### src/rtl/l1d_port_arbiter_pkg.sv
// Shared types for the L1D port arbiter: memory op encoding, FSM states and
// requester count, plus a small owner-to-one-hot helper.
package l1d_port_arbiter_pkg;

  typedef enum logic [1:0] {
    MEM_LOAD     = 2'd0,
    MEM_STORE    = 2'd1,
    MEM_AMO      = 2'd2,
    MEM_PREFETCH = 2'd3
  } mem_op_e;

  typedef enum logic [1:0] {
    IDLE      = 2'd0,
    ISSUE     = 2'd1,
    WAIT_RESP = 2'd2,
    RESP      = 2'd3
  } arb_state_e;

  localparam int NUM_REQ = 2;

  function automatic logic [NUM_REQ-1:0] owner_onehot(input logic owner);
    return owner ? 2'b10 : 2'b01;
  endfunction

endpackage

### src/rtl/l1d_arb_grant.sv
// Fixed-priority grant (LSU over IFP) with a saturating starvation counter
// that hands the port to IFP after STARVE_LIMIT consecutive lost arbitrations.
module l1d_arb_grant
  import l1d_port_arbiter_pkg::*;
#(
  parameter int STARVE_LIMIT = 4
) (
  input  logic               clk_i,
  input  logic               rst_n_i,
  input  logic               en_i,
  input  logic [NUM_REQ-1:0] req_valid_i,
  output logic [NUM_REQ-1:0] grant_o
);

  localparam logic [7:0] LIMIT = 8'(STARVE_LIMIT);

  logic [7:0] starve_q;
  logic [7:0] starve_d;
  logic       ifp_wins_s;

  always_comb begin
    grant_o    = 2'b00;
    starve_d   = starve_q;
    ifp_wins_s = req_valid_i[1] && (!req_valid_i[0] || (starve_q == LIMIT));
    if (en_i && ifp_wins_s) begin
      grant_o  = 2'b10;
      starve_d = 8'd0;
    end else if (en_i && req_valid_i[0]) begin
      grant_o = 2'b01;
      // Only a contested LSU win counts as a lost arbitration for IFP.
      if (req_valid_i[1] && (starve_q != LIMIT)) begin
        starve_d = starve_q + 8'd1;
      end else begin
        starve_d = starve_q;
      end
    end else begin
      grant_o  = 2'b00;
      starve_d = starve_q;
    end
  end

  always_ff @(posedge clk_i) begin
    if (!rst_n_i) begin
      starve_q <= 8'd0;
    end else begin
      starve_q <= starve_d;
    end
  end

endmodule

### src/rtl/l1d_port_arbiter.sv
// Shares the single L1D request port between LSU (0) and IFP (1): one
// outstanding transaction, response routed back to its owner with its tag.
module l1d_port_arbiter
  import l1d_port_arbiter_pkg::*;
#(
  parameter int TAG_WIDTH    = 10,
  parameter int STARVE_LIMIT = 4
) (
  input  logic                              clk_in,
  input  logic                              rst_N_in,
  input  logic                              cs_N_in,
  input  logic [NUM_REQ-1:0]                req_valid_in,
  input  mem_op_e [NUM_REQ-1:0]             req_op_in,
  input  logic [NUM_REQ-1:0][63:0]          req_addr_in,
  input  logic [NUM_REQ-1:0][63:0]          req_data_in,
  input  logic [NUM_REQ-1:0][TAG_WIDTH-1:0] req_tag_in,
  output logic [NUM_REQ-1:0]                req_ready_out,
  input  logic                              l1d_ready_in,
  input  logic                              l1d_valid_in,
  input  logic [63:0]                       l1d_data_in,
  output logic                              l1d_valid_out,
  output mem_op_e                           l1d_op_out,
  output logic [63:0]                       l1d_addr_out,
  output logic [63:0]                       l1d_data_out,
  output logic [NUM_REQ-1:0]                resp_valid_out,
  output logic [63:0]                       resp_data_out,
  output logic [TAG_WIDTH-1:0]              resp_tag_out,
  output logic                              err_out
);

  arb_state_e           state_q, state_d;
  mem_op_e              op_q, op_d;
  logic [63:0]          addr_q, addr_d;
  logic [63:0]          data_q, data_d;
  logic [63:0]          rdata_q, rdata_d;
  logic [TAG_WIDTH-1:0] tag_q, tag_d;
  logic [TAG_WIDTH-1:0] rtag_q, rtag_d;
  logic                 owner_q, owner_d;
  logic                 err_q, err_d;
  logic                 grant_en_s;
  logic [NUM_REQ-1:0]   grant_s;

  // Grants are suppressed during reset so no handshake is shown that reset would discard.
  assign grant_en_s = rst_N_in && !cs_N_in && (state_q == IDLE);

  l1d_arb_grant #(
    .STARVE_LIMIT (STARVE_LIMIT)
  ) u_grant (
    .clk_i       (clk_in),
    .rst_n_i     (rst_N_in),
    .en_i        (grant_en_s),
    .req_valid_i (req_valid_in),
    .grant_o     (grant_s)
  );

  assign req_ready_out = grant_s;

  always_comb begin
    state_d = state_q;
    op_d    = op_q;
    addr_d  = addr_q;
    data_d  = data_q;
    tag_d   = tag_q;
    owner_d = owner_q;
    rdata_d = rdata_q;
    rtag_d  = rtag_q;
    if (l1d_valid_in && (state_q != WAIT_RESP)) begin
      err_d = 1'b1;
    end else begin
      err_d = err_q;
    end
    case (state_q)
      IDLE: begin
        if (grant_s != 2'b00) begin
          owner_d = grant_s[1];
          op_d    = req_op_in[grant_s[1]];
          addr_d  = req_addr_in[grant_s[1]];
          data_d  = req_data_in[grant_s[1]];
          tag_d   = req_tag_in[grant_s[1]];
          state_d = ISSUE;
        end else begin
          state_d = IDLE;
        end
      end
      ISSUE: begin
        if (l1d_ready_in) state_d = WAIT_RESP;
        else              state_d = ISSUE;
      end
      WAIT_RESP: begin
        // Response fields are captured separately so they hold across the next accept.
        if (l1d_valid_in) begin
          rdata_d = l1d_data_in;
          rtag_d  = tag_q;
          state_d = RESP;
        end else begin
          state_d = WAIT_RESP;
        end
      end
      RESP:    state_d = IDLE;
      default: state_d = IDLE;
    endcase
  end

  always_ff @(posedge clk_in) begin
    if (!rst_N_in) begin
      state_q <= IDLE;
      op_q    <= MEM_LOAD;
      addr_q  <= 64'd0;
      data_q  <= 64'd0;
      tag_q   <= '0;
      owner_q <= 1'b0;
      rdata_q <= 64'd0;
      rtag_q  <= '0;
      err_q   <= 1'b0;
    end else begin
      state_q <= state_d;
      op_q    <= op_d;
      addr_q  <= addr_d;
      data_q  <= data_d;
      tag_q   <= tag_d;
      owner_q <= owner_d;
      rdata_q <= rdata_d;
      rtag_q  <= rtag_d;
      err_q   <= err_d;
    end
  end

  assign l1d_valid_out  = (state_q == ISSUE);
  assign l1d_op_out     = op_q;
  assign l1d_addr_out   = addr_q;
  assign l1d_data_out   = data_q;
  assign resp_valid_out = (state_q == RESP) ? owner_onehot(owner_q) : 2'b00;
  assign resp_data_out  = rdata_q;
  assign resp_tag_out   = rtag_q;
  assign err_out        = err_q;

endmodule

### config.mk
export PLATFORM = asap7
export DESIGN_NAME = l1d_port_arbiter
export DESIGN_NICKNAME = d
export VERILOG_FILES = /design/src/rtl/l1d_port_arbiter_pkg.sv /design/src/rtl/l1d_arb_grant.sv /design/src/rtl/l1d_port_arbiter.sv
export SDC_FILE = /design/constraint.sdc
export NUM_CORES = 1
export LEC_CHECK = 0
export BUFFER_PORTS_ARGS = -buffer_cell BUFx2_ASAP7_75t_R
export CAP_MARGIN = 30
export CELL_PAD_IN_SITES_DETAIL_PLACEMENT = 0
export CELL_PAD_IN_SITES_GLOBAL_PLACEMENT = 1
export CORE_MARGIN = 1
export CORE_UTILIZATION = 40
export CORNER = TC
export DETAILED_ROUTE_END_ITERATION = 10
export PLACE_DENSITY = 0.91
export SYNTH_ARGS = -nofsm -noshare
export SYNTH_HDL_FRONTEND = slang
export SYNTH_HIERARCHICAL = 1
export SYNTH_MINIMUM_KEEP_SIZE = 0
export SYNTH_SLANG_ARGS = --single-unit
### constraint.sdc
# times in ps, capacitances in fF
create_clock -name clk_in -period 1070 [get_ports clk_in]
set_input_delay 53.5 -clock clk_in [delete_from_list [all_inputs] [get_ports clk_in]]
set_output_delay 53.5 -clock clk_in [all_outputs]
set_load 3 [all_outputs]
==> impl_summary.txt, run 1 <==
----------------------------------------------------
[Detailed routing]
  Drt drc ... 0
  Detailed router's first-iteration violation count ... 346
  Detailed-router iteration count before antenna repair ... 4
  Total number of vias ... 15755
  Number of nets still failing antenna checks after routing ... 0
  Ratio of routed vias to standard cells ... 6.77
  Routed WL per cell ... 2.21 um
  Post-Route WL ... 5.14 mm

[Worst setup path]
  Kind of critical path ... flip-flop to flip-flop
  Setup crit end kind ... flip-flop
  Most common cell type on the critical path ... OA211x2_ASAP7_75t_R
  Startpoint Class ... flip-flop
  Arrival time at the worst endpoint ... 680 ps
  Cell class contributing the biggest share of worst-path delay ... compound AO/OA/AOI/OAI gates
  Biggest cell delay along the critical path ... 101 ps
  CP Max Fanout ... 80
  Sum of buffers and inverters on the critical path ... 2
  CP max-delay cell ... OA211x2_ASAP7_75t_R
  CP Data Required Time ... 1146 ps
  Cells traversed along the worst timing path ... AND2x2, AND3x1, NAND2x1, AOI21x1, OA211x2, BUFx3, OA211x2, BUFx2, AOI211x1

[Finish]
  Filler cell count ... 1919
  Design Area, Final ... 236 um^2
  Area of the multi-input gates ... 74.7 um^2
  Highest-count cells in the layout ignoring fill and taps ... 911 x BUFx2_ASAP7_75t_R, 361 x INVx1_ASAP7_75t_R, 225 x DFFHQNx1_ASAP7_75t_R, 220 x OA211x2_ASAP7_75t_R, 147 x NAND2x1_ASAP7_75t_R
  Final nets ... 2511
  Area used by sequential logic in the layout ... 65.9 um^2
  Number of antenna repair diodes ... 0
  Most common cell after layout, fill and taps aside ... BUFx2_ASAP7_75t_R
  Post-synthesis to final-layout area growth ... 41.9%
  Fraction of layout cells with a size suffix above 1 ... 0.555

[Floorplanning]
  Effective utilization at floorplan ... 0.404
  I/O pin cnt ... 561
  Vertical die dimension ... 22.4 um
  Area enclosed by the die boundary ... 501 um^2
  Standard-cell rows ... 75
  Chip width ... 22.4 um
  Core area ... 411 um^2

[Pwr]
  Maximum ir drop on the vdd rail ... 0.00106 V
  Clock group share of total power ... 0.320
  P_int ... 0.000455 W
  Leak ... 221 nW
  Part of the total power dissipated in combinational logic ... 0.224
  Switching Fraction ... 0.276
  Cell Pwr Density ... 2660 mW/mm^2
  Sequential Power Share ... 0.456
  Total net switching power ... 0.000173 W

[Synthesis]
  Count of different cell masters after synthesis ... 23
  Mapped Avg Cell Area ... 0.125 um^2
  Sequential area share after synthesis ... 0.397
  Syn Inst Count ... 1329
  Post-synth design cell area ... 166 um^2
  Fraction of post-synthesis cell area in the top cell type by area ... 0.397
  Post-synth top area cell ... DFFHQNx1_ASAP7_75t_R
  #FFs+latches synth ... 226
  Cell types occupying the most area after synthesis ... DFFHQNx1_ASAP7_75t_R 40%, OA211x2_ASAP7_75t_R 15%, AOI211x1_ASAP7_75t_R 15%
  Synth Warn # ... 33
  Total nets after synthesis ... 1680

[Job]
  Max-cap violation count ... 0

[Status]
  Run status ... finished clean

[GRT]
  Number of global-route vias before repair ... 15218
  Global-route wire length before repair ... 7.86 mm
  Pin count of the biggest net entering global routing ... 160
  Residual overflow from global routing ... 0
  Global-route usage over all layers ... 0.119

[Timing]
  Shortest clock period the worst path allows after layout ... 604 ps
  Final hold vios ... 0
  Final worst clock skew ... 8.18 ps
  Fmax ... 1660 MHz
  Transition time at the pin with the least slew margin ... 291 ps
  Count of final max-slew check failures ... 0
  Total of endpoints with negative setup slack in the final report ... 0
  Summed negative setup slack over all endpoints ... 0 ps
  Period utilization ... 0.564
  RSZ-0062 raised after global routing ... false
  Slew headroom ... 0.0918

[Placement]
  Final HPWL from detailed placement ... 3.51 mm
  Area of placed instances ... 203 um^2
  Input/output buffers ... 560
  Global placement routability congestion ... 0.569

[Worst hold path]
  Worst min path class ... input port to flip-flop

[Clock network]
  Later-pin clock latency in the skew report ... 101 ps
  Clock net sink count ... 226
  Clock Root Buffer ... BUFx4_ASAP7_75t_R
  Clock transition at the register clock pins on the worst setup and hold paths after CTS ... 17 ps
  Maximum root-to-sink buffer count ... 3
  TritonCTS Buffers ... 28
  TritonCTS clock tree ... built
  # H-tree levels ... 1

----------------------------------------------------
-- timing repair --
action,4_1_cts,5_1_grt
resized for setup,0,0
hold buffers,342,4
setup buffers,0,0
hold endpoints to repair,203,4
-- routing by layer --
layer | track usage | wire length [um] | vias to the layer above
M6 | 0 | 0 | 4
M2 | 0.254 | 1740 | 7999
M3 | 0.232 | 2330 | 1245
M5 | 0.0542 | 428 | 6
M1 | - | - | 6085
M7 | 0 | 0 | -
M4 | 0.0473 | 638 | 416
-- synth_stat cells --
master,n
BUFx6f_ASAP7_75t_R,12
NAND2x1_ASAP7_75t_R,147
OR4x1_ASAP7_75t_R,77
AO21x1_ASAP7_75t_R,1
OA211x2_ASAP7_75t_R,220
OAI21x1_ASAP7_75t_R,5
OA31x2_ASAP7_75t_R,1
AND3x2_ASAP7_75t_R,1
OR5x1_ASAP7_75t_R,1
BUFx3_ASAP7_75t_R,1
AO22x2_ASAP7_75t_R,1
OR2x2_ASAP7_75t_R,2
OR4x2_ASAP7_75t_R,1
AND3x1_ASAP7_75t_R,7
INVx1_ASAP7_75t_R,364
XOR2x2_ASAP7_75t_R,2
AND2x2_ASAP7_75t_R,6
OR3x1_ASAP7_75t_R,3
DFFHQNx1_ASAP7_75t_R,226
AOI211x1_ASAP7_75t_R,140
BUFx2_ASAP7_75t_R,106
OA21x2_ASAP7_75t_R,3
AOI21x1_ASAP7_75t_R,2
-- layout make-up --
cell class,count,share of cell area
clock buffer,43,0.0270
sequential,226,0.280
inverter,364,0.0679
timing repair buffer,920,0.289
multi-input combinational,620,0.317
tap,150,0.0186
clock inverter,3,0.000928
-- path summary, 6_finish.rpt --
check / endpoint / depth (start not counted) / slack [ps] / from
hold / removal: l1d_addr_out[48]$_SDFFE_PN0P_ / 5 / 8 / req_addr_in[48]
setup / recovery: l1d_addr_out[33]$_SDFFE_PN0P_ / 9 / 466 / state_q[0]$_SDFF_PN0_
hold reg to reg: l1d_data_out[23]$_SDFFE_PN0P_ / 1 / 58 / l1d_data_out[23]$_SDFFE_PN0P_
setup reg to reg: l1d_addr_out[33]$_SDFFE_PN0P_ / 9 / 466 / state_q[0]$_SDFF_PN0_
-- through the flow --
step / hold slack, ps / setup slack [ps] / instances / util / power [W]
3_3_place_gp: 58.0 / 409 / 1931 / 0.494 / 0.000411
4_1_cts: 0.117 / 494 / 2320 / 0.571 / 0.000628
6_report: 7.77 / 466 / 2326 / 0.573 / 0.000628
3_5_place_dp: 57.8 / 461 / 1932 / 0.494 / 0.000412
2_1_floorplan: 56.4 / 696 / 1329 / - / 0.000367
5_1_grt: 0.0299 / 449 / 2326 / 0.573 / 0.000645
-- sequential cells by signal, summed over array words and instances (netlist names) --
signal / cells
l1d_addr_out: 64
l1d_data_out: 64
resp_data_out: 64
resp_tag_out: 10
tag_q: 10
u_grant/starve_q: 8
l1d_op_out: 2
state_q: 2
err_out: 1
owner_q: 1
-- power groups by stage --
stage | Clock (W) | Sequential [W] | Combinational [W]
after global routing | 0.000212 | 0.000287 | 0.000147
final | 0.000201 | 0.000286 | 0.000141
after global placement | 0 | 0.000294 | 0.000117
after detailed placement | 0 | 0.000294 | 0.000118
after floorplan | 0 | 0.000292 | 0.0000741
after CTS | 0.000203 | 0.000286 | 0.000139
-- worst register-to-register path, stage delays in order (launching register included) --
cell and delay [ps]:
DFFHQNx1_ASAP7_75t_R 70, AND2x2_ASAP7_75t_R 40, AND3x1_ASAP7_75t_R 26, NAND2x1_ASAP7_75t_R 39, AOI21x1_ASAP7_75t_R 58, OA211x2_ASAP7_75t_R 103, BUFx3_ASAP7_75t_R 78, OA211x2_ASAP7_75t_R 129
BUFx2_ASAP7_75t_R 22, AOI211x1_ASAP7_75t_R 14
-- kinds of logic after synthesis --
kind of cell | Yosys count | share of synthesized area
compound gates | 373 | 0.312
xor+xnor | 2 | 0.00193
buf+inv | 483 | 0.153
flops | 226 | 0.397
simple gates | 245 | 0.136
Power figures use the tool's default switching activity.
==> run 2, diff against run 1 <==
- CORE_UTILIZATION: 40 -> 33
- PLACE_DENSITY: 0.91 -> 0.81
- clock period: 1070 -> 510 ps (I/O delays scaled with it)
==> run 2 against run 1 <==
Against the previous run: the run now ends with negative hold slack unresolved; non-clock buffer count is 237 higher; sequential power is 110% higher; power is 120% higher; cell area is 7.3% higher; wire length is 7.1% higher; final cell count is 9.8% higher; worst hold slack worse by 7.8 ps; critical path depth stayed put; die area is 19% higher; clock skew is 1.4 ps lower; critical path type unchanged.
==> impl_summary.txt, run 2 (synthesis results as in run 1) <==
----------------------------------------------------
[Timing]
  Transition time at the pin with the least slew margin ... 287 ps (-3.27 ps)
  Shortest clock period the worst path allows after layout ... 478 ps (-126 ps)
  Final worst clock skew ... 6.77 ps (-1.41 ps)
  Total of endpoints with negative setup slack in the final report ... 0 (unchanged)
  Hold slack ... -0.0252 ps (-7.79 ps)
  Slew headroom ... 0.102 (+0.0102)
  RSZ-0062 raised after global routing ... false
  Final hold vios ... 1 (+1)
  Period utilization ... 0.937 (+0.372)
  Count of final max-slew check failures ... 0 (unchanged)
  Fmax ... 2090 MHz (+26%)
  Summed negative setup slack over all endpoints ... 0 ps (unchanged)

[Pwr]
  Maximum ir drop on the vdd rail ... 0.00314 V (+200%)
  Leak ... 244 nW (+10%)
  Cell Pwr Density ... 5400 mW/mm^2 (+100%)

[Finish]
  Final nets ... 2735 (+8.9%)
  Filler cell count ... 2343 (+22%)
  Filler-free cell count of the finished design ... 2554 (+9.8%)
  Post-synthesis to final-layout area growth ... 52.4%
  Highest-count cells in the layout ignoring fill and taps ... 1132 x BUFx2_ASAP7_75t_R, 361 x INVx1_ASAP7_75t_R, 225 x DFFHQNx1_ASAP7_75t_R, 220 x OA211x2_ASAP7_75t_R, 147 x NAND2x1_ASAP7_75t_R
  Fraction of layout cells with a size suffix above 1 ... 0.595 (+0.0399)
  Design Area, Final ... 253 um^2 (+7.3%)
  Most common cell after layout, fill and taps aside ... BUFx2_ASAP7_75t_R
  Number of antenna repair diodes ... 0 (unchanged)

[Floorplanning]
  Core area ... 495 um^2 (+20%)
  Standard-cell rows ... 82 (+9.3%)
  Vertical die dimension ... 24.4 um (+9.2%)
  Chip width ... 24.4 um (+9.2%)
  I/O pin cnt ... 561 (unchanged)
  Area enclosed by the die boundary ... 597 um^2 (+19%)
  Effective utilization at floorplan ... 0.336 (-0.0684)

[GRT]
  Global-route usage over all layers ... 0.103 (-0.0159)
  Global-route wire length before repair ... 7.95 mm (+1.1%)
  Number of global-route vias before repair ... 15121 (-0.64%)
  Pin count of the biggest net entering global routing ... 82 (-49%)
  Residual overflow from global routing ... 0 (unchanged)

[Detailed routing]
  Routed WL per cell ... 2.16 um (-2.4%)
  Ratio of routed vias to standard cells ... 6.45 (-4.7%)
  Post-Route WL ... 5.50 mm (+7.1%)
  Drt drc ... 0 (unchanged)
  Detailed-router iteration count before antenna repair ... 4 (unchanged)
  Detailed router's first-iteration violation count ... 310 (-10%)
  Number of nets still failing antenna checks after routing ... 0 (unchanged)
  Total number of vias ... 16479 (+4.6%)

[Placement]
  Global placement routability congestion ... 0.587 (+3.1%)
  Total placed cells including tap cells ... 1959 (+1.4%)
  Input/output buffers ... 560 (unchanged)
  Area of placed instances ... 205 um^2 (+0.93%)
  Final HPWL from detailed placement ... 3.75 mm (+6.9%)

[Worst hold path]
  Hold worst-path end ... l1d_addr_out[5]$_SDFFE_PN0P_
  Worst min path class ... input port to flip-flop
  Hold-critical path depth ... 5 (unchanged)
  Startpoint of the tightest hold check path ... req_addr_in[69]

[Clock network]
  Clock net sink count ... 226 (unchanged)
  TritonCTS Buffers ... 15 (-46%)
  Later-pin clock latency in the skew report ... 83 ps (-18 ps)
  Maximum root-to-sink buffer count ... 3 (unchanged)
  Setup fix buffers added after clock tree synthesis ... 0 (unchanged)
  Clock transition at the register clock pins on the worst setup and hold paths after CTS ... 17 ps (about the same)
  TritonCTS clock tree ... built
  # H-tree levels ... 1 (unchanged)
  Clock Root Buffer ... BUFx8_ASAP7_75t_R

[Status]
  Run status ... finished, violations left
  Failing checks ... negative hold slack

[Worst setup path]
  Cells traversed along the worst timing path ... AND2x2, AND3x1, NAND2x1, AOI21x1, BUFx10, OAI21x1, BUFx3, AOI211x1, BUFx2
  CP max-delay cell ... BUFx3_ASAP7_75t_R
  Kind of critical path ... flip-flop to flip-flop
  Biggest cell delay along the critical path ... 69 ps (-32 ps)
  Startpoint of the most critical register-to-register path ... state_q[0]$_SDFF_PN0_
  Arrival time at the worst endpoint ... 552 ps (-128 ps)
  Reg-to-reg endpoint ... l1d_data_out[29]$_SDFFE_PN0P_
  Depth of the worst register-to-register path ... 9 (unchanged)
  Startpoint Class ... flip-flop
  CP Data Required Time ... 584 ps (-562 ps)
  CP Max Fanout ... 58 (-28%)
  Register-to-register path setup slack ... 32 ps (-434 ps)
  Setup crit end kind ... flip-flop

[Job]
  Max-cap violation count ... 0 (unchanged)

----------------------------------------------------
-- run 2: area by class of cell --
class	count	area, um^2	area share
Timing Repair Buffer	1157	85.7	0.339
Inverter	364	16.0	0.0632
Clock inverter	1	0.102	0.000403
Tap cell	164	4.78	0.0189
Sequential cell	226	65.9	0.261
Clock buffer	22	5.82	0.0230
Multi-Input combinational cell	620	74.7	0.295
-- run 2: metrics by stage --
stage,util,total power (W),hold slack (ps),setup slack (ps)
CTS,0.485,0.00135,-17.9,50.6
global route,0.511,0.00140,-0.311,9.63
finish,0.511,0.00137,-0.0252,32.4
floorplan,-,0.000769,48.3,136
detailed placement,0.414,0.000866,57.8,76.3
global placement,0.414,0.000865,58.1,82.5
-- run 2: metal layers --
layer | track usage | wire length (um)
M7 | 0.00113 | 7
M6 | 0.000105 | 0
M5 | 0.0518 | 463
M4 | 0.0433 | 682
M3 | 0.203 | 2530
M2 | 0.210 | 1820
-- run 2: timing repair --
item,4_1_cts,5_1_grt
resized for setup,0,0
hold buffers,397,174
hold endpoints to repair,207,105
endpoints found under the setup margin,0,0
-- run 2: worst max-delay path by stage --
stage                     depth (start not counted)                             to  slack [ps]             startpoint
after floorplan                                  11   l1d_addr_out[0]$_SDFFE_PN0P_         136  state_q[1]$_SDFF_PN0_
after global placement                            8  l1d_data_out[37]$_SDFFE_PN0P_          83  state_q[0]$_SDFF_PN0_
after detailed placement                          8  l1d_data_out[42]$_SDFFE_PN0P_          76  state_q[0]$_SDFF_PN0_
after CTS                                        10  l1d_addr_out[45]$_SDFFE_PN0P_          51  state_q[0]$_SDFF_PN0_
after global routing                              9  l1d_data_out[26]$_SDFFE_PN0P_          10  state_q[0]$_SDFF_PN0_
final                                             9  l1d_data_out[29]$_SDFFE_PN0P_          32  state_q[0]$_SDFF_PN0_
-- run 2: report_power, final --
part           leakage [nW]  switching [W]  internal (W)
Clock                  9.13       0.000191      0.000241
Combinational           184       0.000161      0.000173
Sequential             50.2      0.0000209      0.000579
Total                   244       0.000373      0.000992
-- run 2: critical path: cells and delay by family, from the launching register on --
| kind | cells | cell delay, ps |
|---|---|---|
| flops | 1 | 69 |
| simple gates | 3 | 98 |
| buf+inv | 3 | 145 |
| compound gates | 3 | 112 |
==> run 3, diff against run 2 <==
- REMOVE_ABC_BUFFERS: not set -> 1
==> run 3 against run 2 <==
Against the previous run: flip-flop and latch count is the same; register-to-register slack got worse by 28 ps; wire length is 3.0% lower; die area is the same; the flow now finishes without violations; core utilization decreased by 0.13 points; count of clock-buffer cells in the layout up 1; clock power shrank 3%; combinational power is essentially flat; critical endpoint is now l1d_data_out[40]$_SDFFE_PN0P_; global-route usage is 0.34 points lower.
==> impl_summary.txt, run 3 (synthesis results as in run 1) <==
----------------------------------------------------
[Status]
  Run status ... finished clean

[Detailed routing]
  Detailed router's first-iteration violation count ... 272 (-12%)
  Post-Route WL ... 5.34 mm (-3.0%)
  Detailed-router iteration count before antenna repair ... 4 (unchanged)
  Number of nets still failing antenna checks after routing ... 0 (unchanged)
  Routed WL per cell ... 2.10 um (-2.8%)
  Drt drc ... 0 (unchanged)
  Ratio of routed vias to standard cells ... 6.46 (+0.14%)
  Total number of vias ... 16469 (-0.061%)

[Floorplanning]
  I/O pin cnt ... 561 (unchanged)
  Standard-cell rows ... 82 (unchanged)
  Effective utilization at floorplan ... 0.336 (unchanged)
  Area enclosed by the die boundary ... 597 um^2 (unchanged)
  Chip width ... 24.4 um (unchanged)
  Core area ... 495 um^2 (unchanged)
  Vertical die dimension ... 24.4 um (unchanged)

[Placement]
  Final HPWL from detailed placement ... 3.50 mm (-6.6%)
  Input/output buffers ... 560 (unchanged)
  Total placed cells including tap cells ... 1956 (-0.15%)
  Area of placed instances ... 205 um^2 (about the same)
  Global placement routability congestion ... 0.599 (+2.0%)

[Finish]
  Final nets ... 2728 (-0.26%)
  Highest-count cells in the layout ignoring fill and taps ... 1129 x BUFx2_ASAP7_75t_R, 361 x INVx1_ASAP7_75t_R, 225 x DFFHQNx1_ASAP7_75t_R, 220 x OA211x2_ASAP7_75t_R, 146 x NAND2x1_ASAP7_75t_R
  Fraction of layout cells with a size suffix above 1 ... 0.594 (about the same)
  Filler-free cell count of the finished design ... 2549 (-0.20%)
  Post-synthesis to final-layout area growth ... 52.0%
  Most common cell after layout, fill and taps aside ... BUFx2_ASAP7_75t_R
  Number of antenna repair diodes ... 0 (unchanged)
  Design Area, Final ... 252 um^2 (-0.25%)

[GRT]
  Number of global-route vias before repair ... 15147 (+0.17%)
  Residual overflow from global routing ... 0 (unchanged)
  Pin count of the biggest net entering global routing ... 142 (+73%)
  Global-route wire length before repair ... 7.79 mm (-2.0%)
  Global-route usage over all layers ... 0.100 (-0.00335)

[Worst setup path]
  Depth of the worst register-to-register path ... 10 (+1)
  CP Data Required Time ... 578 ps (-7 ps)
  Arrival time at the worst endpoint ... 573 ps (+21 ps)
  Startpoint of the most critical register-to-register path ... state_q[1]$_SDFF_PN0_
  Reg-to-reg endpoint ... l1d_data_out[40]$_SDFFE_PN0P_
  Register-to-register path setup slack ... 4 ps (-28 ps)
  Startpoint Class ... flip-flop
  CP Max Fanout ... 141 (+140%)
  Setup crit end kind ... flip-flop
  Kind of critical path ... flip-flop to flip-flop

[Clock network]
  # H-tree levels ... 1 (unchanged)
  TritonCTS Buffers ... 15 (unchanged)
  Maximum root-to-sink buffer count ... 3 (unchanged)
  Clock net sink count ... 226 (unchanged)
  Later-pin clock latency in the skew report ... 83 ps (about the same)
  TritonCTS clock tree ... built
  Clock Root Buffer ... BUFx8_ASAP7_75t_R
  Clock transition at the register clock pins on the worst setup and hold paths after CTS ... 18 ps (about the same)

[Timing]
  Total of endpoints with negative setup slack in the final report ... 0 (unchanged)
  Period utilization ... 0.991 (+0.0546)
  Slew headroom ... 0.256 (+0.154)
  Fmax ... 1980 MHz (-5.5%)
  Count of final max-slew check failures ... 0 (unchanged)
  Transition time at the pin with the least slew margin ... 238 ps (-49.2 ps)
  Shortest clock period the worst path allows after layout ... 506 ps (+27.9 ps)
  RSZ-0062 raised after global routing ... false
  Final worst clock skew ... 8.14 ps (+1.38 ps)
  Final hold vios ... 0 (-1)

[Pwr]
  Maximum ir drop on the vdd rail ... 0.00304 V (-3.1%)
  Cell Pwr Density ... 5370 mW/mm^2 (-0.53%)
  Leak ... 243 nW (-0.43%)

[Worst hold path]
  Worst min path class ... input port to flip-flop
  Startpoint of the tightest hold check path ... req_data_in[88]
  Hold-critical path depth ... 5 (unchanged)
  Hold worst-path end ... l1d_data_out[24]$_SDFFE_PN0P_

[Job]
  Max-cap violation count ... 0 (unchanged)

----------------------------------------------------
[run 3: area by class of cell]
| type | instances | area (um^2) |
|---|---|---|
| clock inverter | 2 | 0.175 |
| tap | 164 | 4.78 |
| fill | 2310 | 243 |
| sequential | 226 | 65.9 |
| inverter | 364 | 16.0 |
| clock buffer | 23 | 5.58 |
| timing repair buffer | 1150 | 85.2 |
| multi-input combinational | 620 | 74.7 |
[run 3: where the power goes]
| part | switching [W] | leakage (nW) | total (W) | internal [W] |
|---|---|---|---|---|
| sequential | 0.0000212 | 50.2 | 0.000600 | 0.000579 |
| clock | 0.000192 | 8.70 | 0.000420 | 0.000228 |
| combinational | 0.000161 | 184 | 0.000335 | 0.000174 |
| total | 0.000374 | 243 | 0.00135 | 0.000980 |
[run 3: timing repair]
action                                 4_1_cts  5_1_grt
setup endpoints to repair                    0       60
resized for setup                            0        3
endpoints found under the hold margin      208      105
hold buffers                               397      169
setup buffers                                0        2
[run 3: worst max-delay path, stage by stage (launching register included)]
cell                  delay, ps
DFFHQNx2_ASAP7_75t_R         62
AND2x2_ASAP7_75t_R           30
AND3x1_ASAP7_75t_R           36
NAND2x2_ASAP7_75t_R          22
OA211x2_ASAP7_75t_R          42
OA211x2_ASAP7_75t_R          36
BUFx10_ASAP7_75t_R           36
OA211x2_ASAP7_75t_R          92
BUFx2_ASAP7_75t_R            23
AOI211x1_ASAP7_75t_R         15
BUFx2_ASAP7_75t_R            26
[run 3: worst max path at each step]
| stage | from | endpoint | slack, ps | depth (start not counted) |
|---|---|---|---|---|
| after floorplan | state_q[1]$_SDFF_PN0_ | l1d_addr_out[0]$_SDFFE_PN0P_ | -1837 | 6 |
| after global placement | state_q[0]$_SDFF_PN0_ | l1d_addr_out[22]$_SDFFE_PN0P_ | 84 | 8 |
| after detailed placement | state_q[0]$_SDFF_PN0_ | l1d_data_out[49]$_SDFFE_PN0P_ | 82 | 8 |
| after CTS | state_q[0]$_SDFF_PN0_ | l1d_addr_out[40]$_SDFFE_PN0P_ | 35 | 10 |
| after global routing | state_q[1]$_SDFF_PN0_ | l1d_data_out[40]$_SDFFE_PN0P_ | 6 | 10 |
| final | state_q[1]$_SDFF_PN0_ | l1d_data_out[40]$_SDFFE_PN0P_ | 4 | 10 |
[run 3: stage by stage]
stage | worst slack [ps] | TNS [ps] | utilization | hold slack (ps) | total power [W]
floorplan | -1837 | -262095 | - | 28.6 | 0.000777
global placement | 84.1 | 0 | 0.414 | 58.0 | 0.000866
detailed placement | 81.6 | 0 | 0.414 | 57.8 | 0.000867
CTS | 34.7 | 0 | 0.484 | -17.5 | 0.00133
global route | 6.15 | 0 | 0.510 | -0.428 | 0.00139
finish | 4.50 | 0 | 0.510 | 0.574 | 0.00135
[run 3: routing by layer]
layer,wire length (um),GRT usage,vias to the layer above
M7,0,0,-
M6,0,0,0
M5,265,0.0294,2
M4,920,0.0639,249
M3,2350,0.187,1294
M2,1800,0.213,8413
M1,-,-,6511
